**config.mk**
```make
export PLATFORM = asap7
export DESIGN_NAME = scaled_frame_reader
export DESIGN_NICKNAME = d
export VERILOG_FILES = /design/src/rtl/scaled_frame_reader_pkg.sv /design/src/rtl/scale_dda.sv /design/src/rtl/scaled_frame_reader.sv
export SDC_FILE = /design/constraint.sdc
export NUM_CORES = 1
export LEC_CHECK = 0
export BUFFER_PORTS_ARGS = -buffer_cell BUFx2_ASAP7_75t_R
export CORE_ASPECT_RATIO = 0.5
export CORE_UTILIZATION = 50
export CORNER = TC
export DETAILED_ROUTE_END_ITERATION = 6
export PLACE_DENSITY = 0.81
export SLEW_MARGIN = 40
export SYNTH_ARGS = -nofsm -noshare
export SYNTH_HDL_FRONTEND = slang
export SYNTH_SLANG_ARGS = --single-unit
```
**constraint.sdc**
```tcl
# times in ps, capacitances in fF
create_clock -name CLK -period 360 [get_ports CLK]
set_input_delay 72 -clock CLK [delete_from_list [all_inputs] [get_ports CLK]]
set_output_delay 72 -clock CLK [all_outputs]
set_load 3 [all_outputs]
```
**src/rtl/scaled_frame_reader_pkg.sv**
```systemverilog
`default_nettype none
// ============================================================================
// Module   : hp2vga_defs (package)
// Brief    : Shared panel/source constants, MODE encoding and coordinate width.
// Revision : 1.0
// ============================================================================
package hp2vga_defs;

    localparam int COORD_W    = 12;

    localparam int DEF_DISP_W = 1024;
    localparam int DEF_DISP_H = 600;
    localparam int DEF_SRC_W  = 576;
    localparam int DEF_SRC_H  = 378;

    typedef enum logic {
        MODE_STRETCH = 1'b0,
        MODE_NATIVE  = 1'b1
    } mode_e;

endpackage
`default_nettype wire

```
**src/rtl/scale_dda.sv**
```systemverilog
`default_nettype none
// ============================================================================
// Module   : scale_dda
// Brief    : Single-axis nearest-neighbour DDA stepper; src = floor(dst*SRC/DST).
// Revision : 1.0
// ============================================================================
module scale_dda
    import hp2vga_defs::*;
#(
    parameter int SRC   = DEF_SRC_W,
    parameter int DST   = DEF_DISP_W,
    parameter int OUT_W = COORD_W
) (
    input  logic             clk,
    input  logic             rst,
    input  logic             i_en,
    input  logic             i_clear,
    input  logic             i_step,
    input  mode_e            i_mode,
    output logic [OUT_W-1:0] o_src,
    output logic             o_carry
);

    localparam int ACC_W = $clog2(DST) + 1;
    localparam logic [ACC_W-1:0] SRC_INC  = ACC_W'(SRC);
    localparam logic [ACC_W-1:0] DST_WRAP = ACC_W'(DST);
    localparam logic [OUT_W-1:0] ONE      = OUT_W'(1);

    logic [ACC_W-1:0] r_acc;
    logic [ACC_W-1:0] w_sum;
    logic [OUT_W-1:0] r_src;

    // Carry is combinational so the caller can advance dependent state on the same edge.
    always_comb begin
        w_sum   = r_acc + SRC_INC;
        o_carry = i_step && !i_clear && ((i_mode == MODE_NATIVE) || (w_sum >= DST_WRAP));
    end

    always_ff @(posedge clk) begin
        if (rst) begin
            r_acc <= '0;
            r_src <= '0;
        end else if (i_en) begin
            if (i_clear) begin
                r_acc <= '0;
                r_src <= '0;
            end else if (i_step) begin
                if (o_carry) begin
                    r_src <= r_src + ONE;
                end
                if (i_mode == MODE_STRETCH) begin
                    r_acc <= o_carry ? (w_sum - DST_WRAP) : w_sum;
                end
            end
        end
    end

    assign o_src = r_src;

endmodule
`default_nettype wire

```
**src/rtl/scaled_frame_reader.sv**
```systemverilog
`default_nettype none
// ============================================================================
// Module   : scaled_frame_reader
// Brief    : Raster-to-BRAM reader with stretch/native scaling and aligned sync.
//            Optional macro HP2VGA_BORDER_EN draws an all-ones frame border.
// Revision : 1.0
// ============================================================================
module scaled_frame_reader
    import hp2vga_defs::*;
#(
    parameter int SRC_W    = DEF_SRC_W,
    parameter int SRC_H    = DEF_SRC_H,
    parameter int DISP_W   = DEF_DISP_W,
    parameter int DISP_H   = DEF_DISP_H,
    parameter int ADDR_W   = 18,
    parameter int PIX_W    = 8,
    parameter int BRAM_LAT = 1
) (
    input  logic               CLK,
    input  logic               RESET,
    input  logic               ENABLE,
    input  logic               MODE,
    input  logic [COORD_W-1:0] VGA_X,
    input  logic [COORD_W-1:0] VGA_Y,
    input  logic               VGA_VISIBLE,
    input  logic               VGA_HS_I,
    input  logic               VGA_VS_I,
    output logic [ADDR_W-1:0]  BRAM_ADDR,
    input  logic [PIX_W-1:0]   BRAM_DOUT,
    output logic [PIX_W-1:0]   PIX_O,
    output logic               VGA_HS_O,
    output logic               VGA_VS_O,
    output logic               PIX_VALID_O
);

    localparam int LAT = 3 + BRAM_LAT;
    localparam int PRE = LAT - 1;

    localparam logic [COORD_W-1:0] SRC_W_C  = COORD_W'(SRC_W);
    localparam logic [COORD_W-1:0] SRC_H_C  = COORD_W'(SRC_H);
    localparam logic [COORD_W-1:0] DISP_W_C = COORD_W'(DISP_W);
    localparam logic [COORD_W-1:0] DISP_H_C = COORD_W'(DISP_H);
    localparam logic [COORD_W-1:0] ONE_C    = COORD_W'(1);
    localparam logic [ADDR_W-1:0]  ROW_STEP = ADDR_W'(SRC_W);
    localparam logic [ADDR_W-1:0]  ADDR_ONE = ADDR_W'(1);

    mode_e              r_mode;
    mode_e              w_mode;
    logic               w_frame_start;
    logic               w_line_start;
    logic               w_region;
    logic               w_last_x;
    logic               r_last_d1;
    logic [COORD_W-1:0] w_lim_x;
    logic [COORD_W-1:0] w_lim_y;
    logic [COORD_W-1:0] w_src_x;
    logic [COORD_W-1:0] w_src_y;
    logic               w_x_carry;
    logic               w_y_carry;
    logic               w_src_ok;
    logic [ADDR_W-1:0]  r_row_base;
    logic [ADDR_W-1:0]  r_pix_addr;
    logic [ADDR_W-1:0]  r_addr;
    logic [PRE-1:0]     r_vis_sr;
    logic [LAT-1:0]     r_hs_sr;
    logic [LAT-1:0]     r_vs_sr;
    logic [PIX_W-1:0]   r_pix;
    logic [PIX_W-1:0]   w_pix_next;
    logic               r_valid;
`ifdef HP2VGA_BORDER_EN
    logic               w_border;
    logic [PRE-1:0]     r_bdr_sr;
`endif

    always_comb begin
        w_frame_start = VGA_VISIBLE && (VGA_X == '0) && (VGA_Y == '0);
        w_line_start  = VGA_VISIBLE && (VGA_X == '0);
        // The frame-start pixel itself already obeys the newly latched mode.
        w_mode        = w_frame_start ? mode_e'(MODE) : r_mode;
        w_lim_x       = (w_mode == MODE_NATIVE) ? SRC_W_C : DISP_W_C;
        w_lim_y       = (w_mode == MODE_NATIVE) ? SRC_H_C : DISP_H_C;
        w_region      = VGA_VISIBLE && (VGA_X < w_lim_x) && (VGA_Y < w_lim_y);
        w_last_x      = w_region && (VGA_X == (w_lim_x - ONE_C));
        // Keeps the address inside the image after a raster jump until the next reload.
        w_src_ok      = (w_src_x < SRC_W_C) && (w_src_y < SRC_H_C);
`ifdef HP2VGA_BORDER_EN
        w_border      = w_region && ((VGA_X == '0) || (VGA_X == (w_lim_x - ONE_C)) ||
                                     (VGA_Y == '0) || (VGA_Y == (w_lim_y - ONE_C)));
        w_pix_next    = !r_vis_sr[PRE-1] ? '0 :
                        (r_bdr_sr[PRE-1] ? '1 : BRAM_DOUT);
`else
        w_pix_next    = r_vis_sr[PRE-1] ? BRAM_DOUT : '0;
`endif
    end

    scale_dda #(
        .SRC   (SRC_W),
        .DST   (DISP_W),
        .OUT_W (COORD_W)
    ) u_dda_x (
        .clk     (CLK),
        .rst     (RESET),
        .i_en    (ENABLE),
        .i_clear (w_line_start),
        .i_step  (w_region),
        .i_mode  (w_mode),
        .o_src   (w_src_x),
        .o_carry (w_x_carry)
    );

    // Y steps one cycle after the last pixel so that pixel still sees the old row.
    scale_dda #(
        .SRC   (SRC_H),
        .DST   (DISP_H),
        .OUT_W (COORD_W)
    ) u_dda_y (
        .clk     (CLK),
        .rst     (RESET),
        .i_en    (ENABLE),
        .i_clear (w_frame_start),
        .i_step  (r_last_d1),
        .i_mode  (r_mode),
        .o_src   (w_src_y),
        .o_carry (w_y_carry)
    );

    always_ff @(posedge CLK) begin
        if (RESET) begin
            r_mode     <= MODE_STRETCH;
            r_last_d1  <= 1'b0;
            r_row_base <= '0;
            r_pix_addr <= '0;
            r_addr     <= '0;
            r_vis_sr   <= '0;
            r_hs_sr    <= '0;
            r_vs_sr    <= '0;
            r_pix      <= '0;
            r_valid    <= 1'b0;
`ifdef HP2VGA_BORDER_EN
            r_bdr_sr   <= '0;
`endif
        end else if (ENABLE) begin
            if (w_frame_start) begin
                r_mode <= mode_e'(MODE);
            end
            r_last_d1 <= w_last_x;

            if (w_frame_start) begin
                r_row_base <= '0;
            end else if (w_y_carry) begin
                r_row_base <= r_row_base + ROW_STEP;
            end

            // Running row_base + src_x, advanced by the x carry instead of an adder.
            if (w_line_start) begin
                r_pix_addr <= w_frame_start ? '0 : r_row_base;
            end else if (w_x_carry) begin
                r_pix_addr <= r_pix_addr + ADDR_ONE;
            end

            r_addr   <= (r_vis_sr[0] && w_src_ok) ? r_pix_addr : '0;
            r_vis_sr <= {r_vis_sr[PRE-2:0], w_region};
            r_hs_sr  <= {r_hs_sr[LAT-2:0], VGA_HS_I};
            r_vs_sr  <= {r_vs_sr[LAT-2:0], VGA_VS_I};
            r_pix    <= w_pix_next;
            r_valid  <= r_vis_sr[PRE-1];
`ifdef HP2VGA_BORDER_EN
            r_bdr_sr <= {r_bdr_sr[PRE-2:0], w_border};
`endif
        end
    end

    assign BRAM_ADDR   = r_addr;
    assign PIX_O       = r_pix;
    assign PIX_VALID_O = r_valid;
    assign VGA_HS_O    = r_hs_sr[LAT-1];
    assign VGA_VS_O    = r_vs_sr[LAT-1];

endmodule
`default_nettype wire

```
==> results of run 1 <==
## metrics by stage
step	cell area, µm²	instances	utilization	setup WS [ps]	power [mW]
floorplan	88.1	708	-	-23.7	0.406
global placement	99.7	888	0.581	-63.6	0.422
detailed placement	99.7	888	0.581	-70.4	0.423
CTS	102	905	0.593	0.642	0.600
global route	102	908	0.595	0.339	0.613
finish	102	908	0.595	3.67	0.599
## final timing paths
path	end	start	slack [ps]	cells after the start
max	r_pix_addr[6]	VGA_X[4]	4	12
min	r_hs_sr[0]	VGA_HS_I	28	2
max reg2reg	r_pix_addr[17]	r_pix_addr[3]	6	7
min reg2reg	r_row_base[17]	r_row_base[17]	59	1
## what timing repair did
action                     4_1_cts  5_1_grt
resized for setup                0        1
setup endpoints to repair        1        6
pin swaps                        0        4
setup buffers                    1        3
## cell type report
type,instances,area [µm²],share of cell area
clock buffer,10,0.991,0.00972
clock inverter,6,0.904,0.00886
inverter,90,3.95,0.0387
multi-input combinational,471,49.4,0.484
sequential,109,31.8,0.312
tap,68,1.98,0.0194
timing repair buffer,154,13.0,0.127
## cells in the mapped netlist
| library cell | number | area (µm²) |
|---|---|---|
| AO31x2 | 2 | 0.467 |
| BUFx2 | 32 | 2.33 |
| AND5x1 | 6 | 0.700 |
| XOR2x2 | 7 | 1.12 |
| AND2x2 | 58 | 5.07 |
| AO211x2 | 2 | 0.467 |
| OR4x1 | 25 | 2.55 |
| OR3x1 | 42 | 3.67 |
| BUFx3 | 6 | 0.525 |
| OR5x1 | 7 | 0.816 |
| AO221x1 | 6 | 0.875 |
| INVx1 | 90 | 3.94 |
| XNOR2x1 | 1 | 0.175 |
| AOI211x1 | 1 | 0.175 |
| OA21x2 | 35 | 3.57 |
| AOI221x1 | 2 | 0.408 |
| NAND3x1 | 1 | 0.160 |
| AND3x2 | 1 | 0.102 |
| AND3x1 | 28 | 2.45 |
| OA31x2 | 1 | 0.219 |
| AND4x1 | 11 | 1.12 |
| AO32x1 | 21 | 2.45 |
| XNOR2x2 | 12 | 1.92 |
| OAI21x1 | 18 | 2.10 |
| OA211x2 | 30 | 3.50 |
| AO21x1 | 40 | 3.50 |
| AOI21x1 | 21 | 2.45 |
| OA22x2 | 1 | 0.146 |
| OR2x2 | 18 | 1.57 |
| AO22x1 | 12 | 1.57 |
| NAND2x1 | 29 | 2.54 |
| OAI22x1 | 5 | 0.729 |
| DFFHQNx1 | 109 | 31.8 |
| NOR3x1 | 1 | 0.160 |
| AOI22x1 | 2 | 0.292 |
| NOR2x1 | 25 | 2.19 |
## logic make-up after synthesis
| kind of cell | Yosys count | share of synthesized area |
|---|---|---|
| AND/OR/NAND/NOR | 252 | 0.263 |
| AO/OA/AOI/OAI | 199 | 0.261 |
| buffers and inverters | 128 | 0.0774 |
| flip-flops | 109 | 0.362 |
| XOR/XNOR | 20 | 0.0367 |
## worst max-delay path: stages
cell and delay, ps:
BUFx2 17, OR4x1 41, OR5x1 62, BUFx3 34, NOR3x1 16, OA31x2 30, BUFx3 22, NAND3x1 12
BUFx6f 31, AND2x2 36, BUFx3 23, OAI21x1 11
## power breakdown
part,internal (mW),switching (mW)
clock network,0.0606,0.132
logic,0.0202,0.0227
registers,0.361,0.00304
## metal layers
layer,global-route usage,part of all wire,vias up
M5,0.0179,0.020,0
M7,0,0,-
M1,-,-,2748
M3,0.183,0.46,407
M6,0,0,0
M4,0.0304,0.11,36
M2,0.221,0.42,3701
## flip-flops by register name (all words and copies together), names as in the netlist, 5 cells and up
register	flops
BRAM_ADDR	18
PIX_O	8
r_pix_addr	18
r_row_base	12
u_dda_x.o_src	12
u_dda_x.r_acc	5
u_dda_y.o_src	12
u_dda_y.r_acc	10
==> results.md, run 1 <==
- Most frequent cells in the layout: DFFHQNx1, INVx1, BUFx3, BUFx2, AND2x2
- Cts bufs inserted: 9
- First-pass GRT wire length: 2.91 mm
- Drt drc: 0
- Max cap viols: 0
- M4 wire length: 188 µm
- Nets: 874
- Vias per cell: 7.59
- M2 Routed Length: 736 µm
- Mapped Area: 87.8 µm²
- Netlist cell types: 36
- Post-synthesis sequential area ratio: 0.362
- Clock buffer depth: 2
- Area Growth Syn to Fin: 16.1%
- Fin Setup TNS: 0 ps
- Avg WL per Cell: 1.95 µm
- Slew headroom: 0.618
- Outcome: completed
- CP Launch Type: primary input
- Post-route minimum period: 356 ps
- Chip Height: 11.4 µm
- H-Tree Depth: 3
- Fill count: 867
- VDD IR-drop max: 2.54 mV
- Die extent in x: 20.7 µm
- Worst Skew: 5.24 ps
- Antenna violation net count after detailed routing: 0
- Total GRT Usage: 0.0931
- Syn Area/Cell: 0.124 µm²
- Ratio of final minimum period to clock period: 0.990
- Core box area: 172 µm²
- Largest net degree at the start of global routing: 42
- Clock sink count: 109
- DP HPWL: 1.32 mm
- IO Pins: 68
- Row cnt: 34
- Crit. End Element: register
- Worst Hold Class: primary input to register
- # port buffers: 67
- Via count: 6,892
- CTS tree: done
- Hold slack final: 28.1 ps
- Crit path max fanout: 25
- Hold buffers post-CTS: 0
- Worst Max-Slew Pin Slew: 122 ps
- Kind of critical path: primary input to register
- Power per standard cell area: 5880 nW/µm²
- Ys Warns: 1
- Clock Tree Root: BUFx4
- Final Hold Viols: 0
- Commonest non-fill, non-tap cell in the layout: DFFHQNx1
- First drt pass iteration count: 4
- Clk Latency, worst-skew pair: 68 ps
- CTS clk-pin slew, worst paths: 35 ps
- Initial core utilization: 0.512
- Max Fclk: 2810 MHz
- Critical path data arrival time: 411 ps
- Final setup viols: 0
- Routability congestion estimate from global placement: 0.566
- Share of layout cells above drive strength 1: 0.407
- Routed wl M3: 812 µm
- Syn Nets: 747
- Register bit total from synthesis: 109
- Vias in the first global route: 6,341
- Die area: 236 µm²
- First DRT Iteration DRCs: 116
- Grt total ovfl: 0
- Slew Viols, Final: 0
- Synth Instances: 708
- Drt total wl: 1.77 mm
- Leak Pwr: 108 nW
- RSZ-0062 raised after global routing: no
- Total inserted antenna cells: 0
- Worst EP required: 415 ps
Note: power is estimated with default switching activity, not from simulation.
==> run 2, diff against run 1 <==
- BUFFER_PORTS_ARGS: -buffer_cell BUFx2_ASAP7_75t_R -> -buffer_cell BUFx3_ASAP7_75t_R
==> run 2 against run 1 <==
Via count grew 0.74%. Global-route usage grew 0.081 points. Flip-flop and latch count is the same. Sequential share of layout area shrank 0.79 points. Critical path type is now register to register. Combinational power grew 8.8%.
==> results.md, run 2 (synthesis results as in run 1) <==
- Outcome: completed (unchanged)
- Die extent in x: 20.7 µm (unchanged)
- Worst Max-Slew Pin Slew: 119 ps (was 122 ps)
- VDD IR-drop max: 2.42 mV (was 2.54 mV)
- Kind of critical path: register to register (was primary input to register)
- Cts bufs inserted: 9 (unchanged)
- Max Fclk: 2820 MHz (was 2810 MHz)
- Largest net degree at the start of global routing: 39 (was 42)
- Leak Pwr: 113 nW (was 108 nW)
- M4 wire length: 204 µm (was 188 µm)
- Core box area: 172 µm² (unchanged)
- Clock sink count: 109 (unchanged)
- Vias per cell: 7.62 (was 7.59)
- Die area: 236 µm² (unchanged)
- Worst hold path depth: 2 (unchanged)
- Hold buffers post-CTS: 0 (unchanged)
- Final setup viols: 0 (unchanged)
- Clk Latency, worst-skew pair: 70 ps (was 68 ps)
- Row cnt: 34 (unchanged)
- Most frequent cells in the layout: BUFx3, DFFHQNx1, INVx1, AND2x2, OR3x1 (was DFFHQNx1, INVx1, BUFx3, BUFx2, AND2x2)
- First DRT Iteration DRCs: 174 (was 116)
- Clock Tree Root: BUFx4 (unchanged)
- Max cap viols: 0 (unchanged)
- Antenna violation net count after detailed routing: 0 (unchanged)
- Total GRT Usage: 0.0939 (was 0.0931)
- CTS clk-pin slew, worst paths: 37 ps (was 35 ps)
- Grt total ovfl: 0 (unchanged)
- Area Growth Syn to Fin: 19.1% (was 16.1%)
- Uppermost layer routed: M5 (unchanged)
- Chip Height: 11.4 µm (unchanged)
- Slew headroom: 0.628 (was 0.618)
- Routed wl M3: 828 µm (was 812 µm)
- First drt pass iteration count: 4 (unchanged)
- RSZ-0062 raised after global routing: no (unchanged)
- Commonest non-fill, non-tap cell in the layout: BUFx3 (was DFFHQNx1)
- Final core utilization: 0.610 (was 0.595)
- Fin Setup TNS: 0 ps (unchanged)
- Crit path max fanout: 6 (was 25)
- Placed inst area: 102 µm² (was 99.7 µm²)
- Drt drc: 0 (unchanged)
- Crit. End Element: register (unchanged)
- Vias in the first global route: 6,394 (was 6,341)
- IO Pins: 68 (unchanged)
- CP Launch Type: register (was primary input)
- M2 Routed Length: 721 µm (was 736 µm)
- Avg WL per Cell: 1.97 µm (was 1.95 µm)
- Drt total wl: 1.80 mm (was 1.77 mm)
- R2R depth: 8 (was 7)
- Worst Skew: 6.81 ps (was 5.24 ps)
- Power per standard cell area: 6130 nW/µm² (was 5880 nW/µm²)
- First-pass GRT wire length: 2.93 mm (was 2.91 mm)
- Routability congestion estimate from global placement: 0.581 (was 0.566)
- Via count: 6,943 (was 6,892)
- Final Hold Viols: 0 (unchanged)
- Initial core utilization: 0.512 (unchanged)
- Worst EP required: 413 ps (was 415 ps)
- Post-route minimum period: 354 ps (was 356 ps)
- # port buffers: 67 (unchanged)
- Worst Hold Class: primary input to register (unchanged)
- Critical path data arrival time: 407 ps (was 411 ps)
- Ratio of final minimum period to clock period: 0.983 (was 0.990)
- Slew Viols, Final: 0 (unchanged)
- Final Cell Area: 105 µm² (was 102 µm²)
- Total inserted antenna cells: 0 (unchanged)
- CTS tree: done (unchanged)
- Clock buffer depth: 2 (unchanged)
- DP HPWL: 1.35 mm (was 1.32 mm)
- H-Tree Depth: 3 (unchanged)
- Nets: 877 (was 874)
- Share of layout cells above drive strength 1: 0.409 (was 0.407)
-- run 2: timing repair --
item | in CTS | in global routing
endpoints found under the setup margin | 0 | 4
gates resized for setup | 0 | 1
setup buffers | 0 | 1
-- run 2: layer usage --
layer,vias up,global-route usage
M7,-,0
M6,0,0
M5,0,0.0206
M4,44,0.0312
M3,467,0.184
M2,3678,0.220
M1,2754,-
-- run 2: per-stage QoR --
step / total power, mW / worst slack, ps / hold WS, ps / instances
after floorplan: 0.406 / -23.7 / 55.4 / 708
after CTS: 0.643 / 1.35 / 24.7 / 910
final: 0.641 / 5.97 / 25.5 / 911
after global routing: 0.656 / 1.15 / 21.7 / 911
after global placement: 0.426 / -45.2 / 58.2 / 894
after detailed placement: 0.427 / -49.6 / 58.8 / 894
-- run 2: cell type report --
type	instances	area, µm²
Multi-Input combinational cell	471	49.4
Sequential cell	109	31.8
Fill cell	865	66.9
Clock inverter	6	1.60
Tap cell	68	1.98
Clock buffer	10	1.36
Timing Repair Buffer	157	14.6
Inverter	90	3.95
-- run 2: path summary, 6_finish.rpt --
kind,to,slack (ps),start
setup / recovery,r_row_base[17],6,u_dda_y.r_acc[2]
hold / removal,r_vs_sr[0],26,VGA_VS_I
setup reg to reg,r_row_base[17],6,u_dda_y.r_acc[2]
hold reg to reg,r_row_base[17],58,r_row_base[17]
-- run 2: worst max-delay path, cell delays in order, from the launching register on --
cell and delay [ps]:
DFFHQNx1 71, OR4x1 46, AO21x1 30, AO22x2 33
AO21x2 32, BUFx6f 22, OR3x1 37, OR5x1 54
OAI21x1 10
-- run 2: where the power goes --
| group | switching, mW | total (mW) | leakage (nW) | internal, mW |
|---|---|---|---|---|
| sequential | 0.00313 | 0.364 | 23.9 | 0.361 |
| clock | 0.143 | 0.231 | 2.87 | 0.0882 |
| combinational | 0.0230 | 0.0468 | 86.2 | 0.0238 |
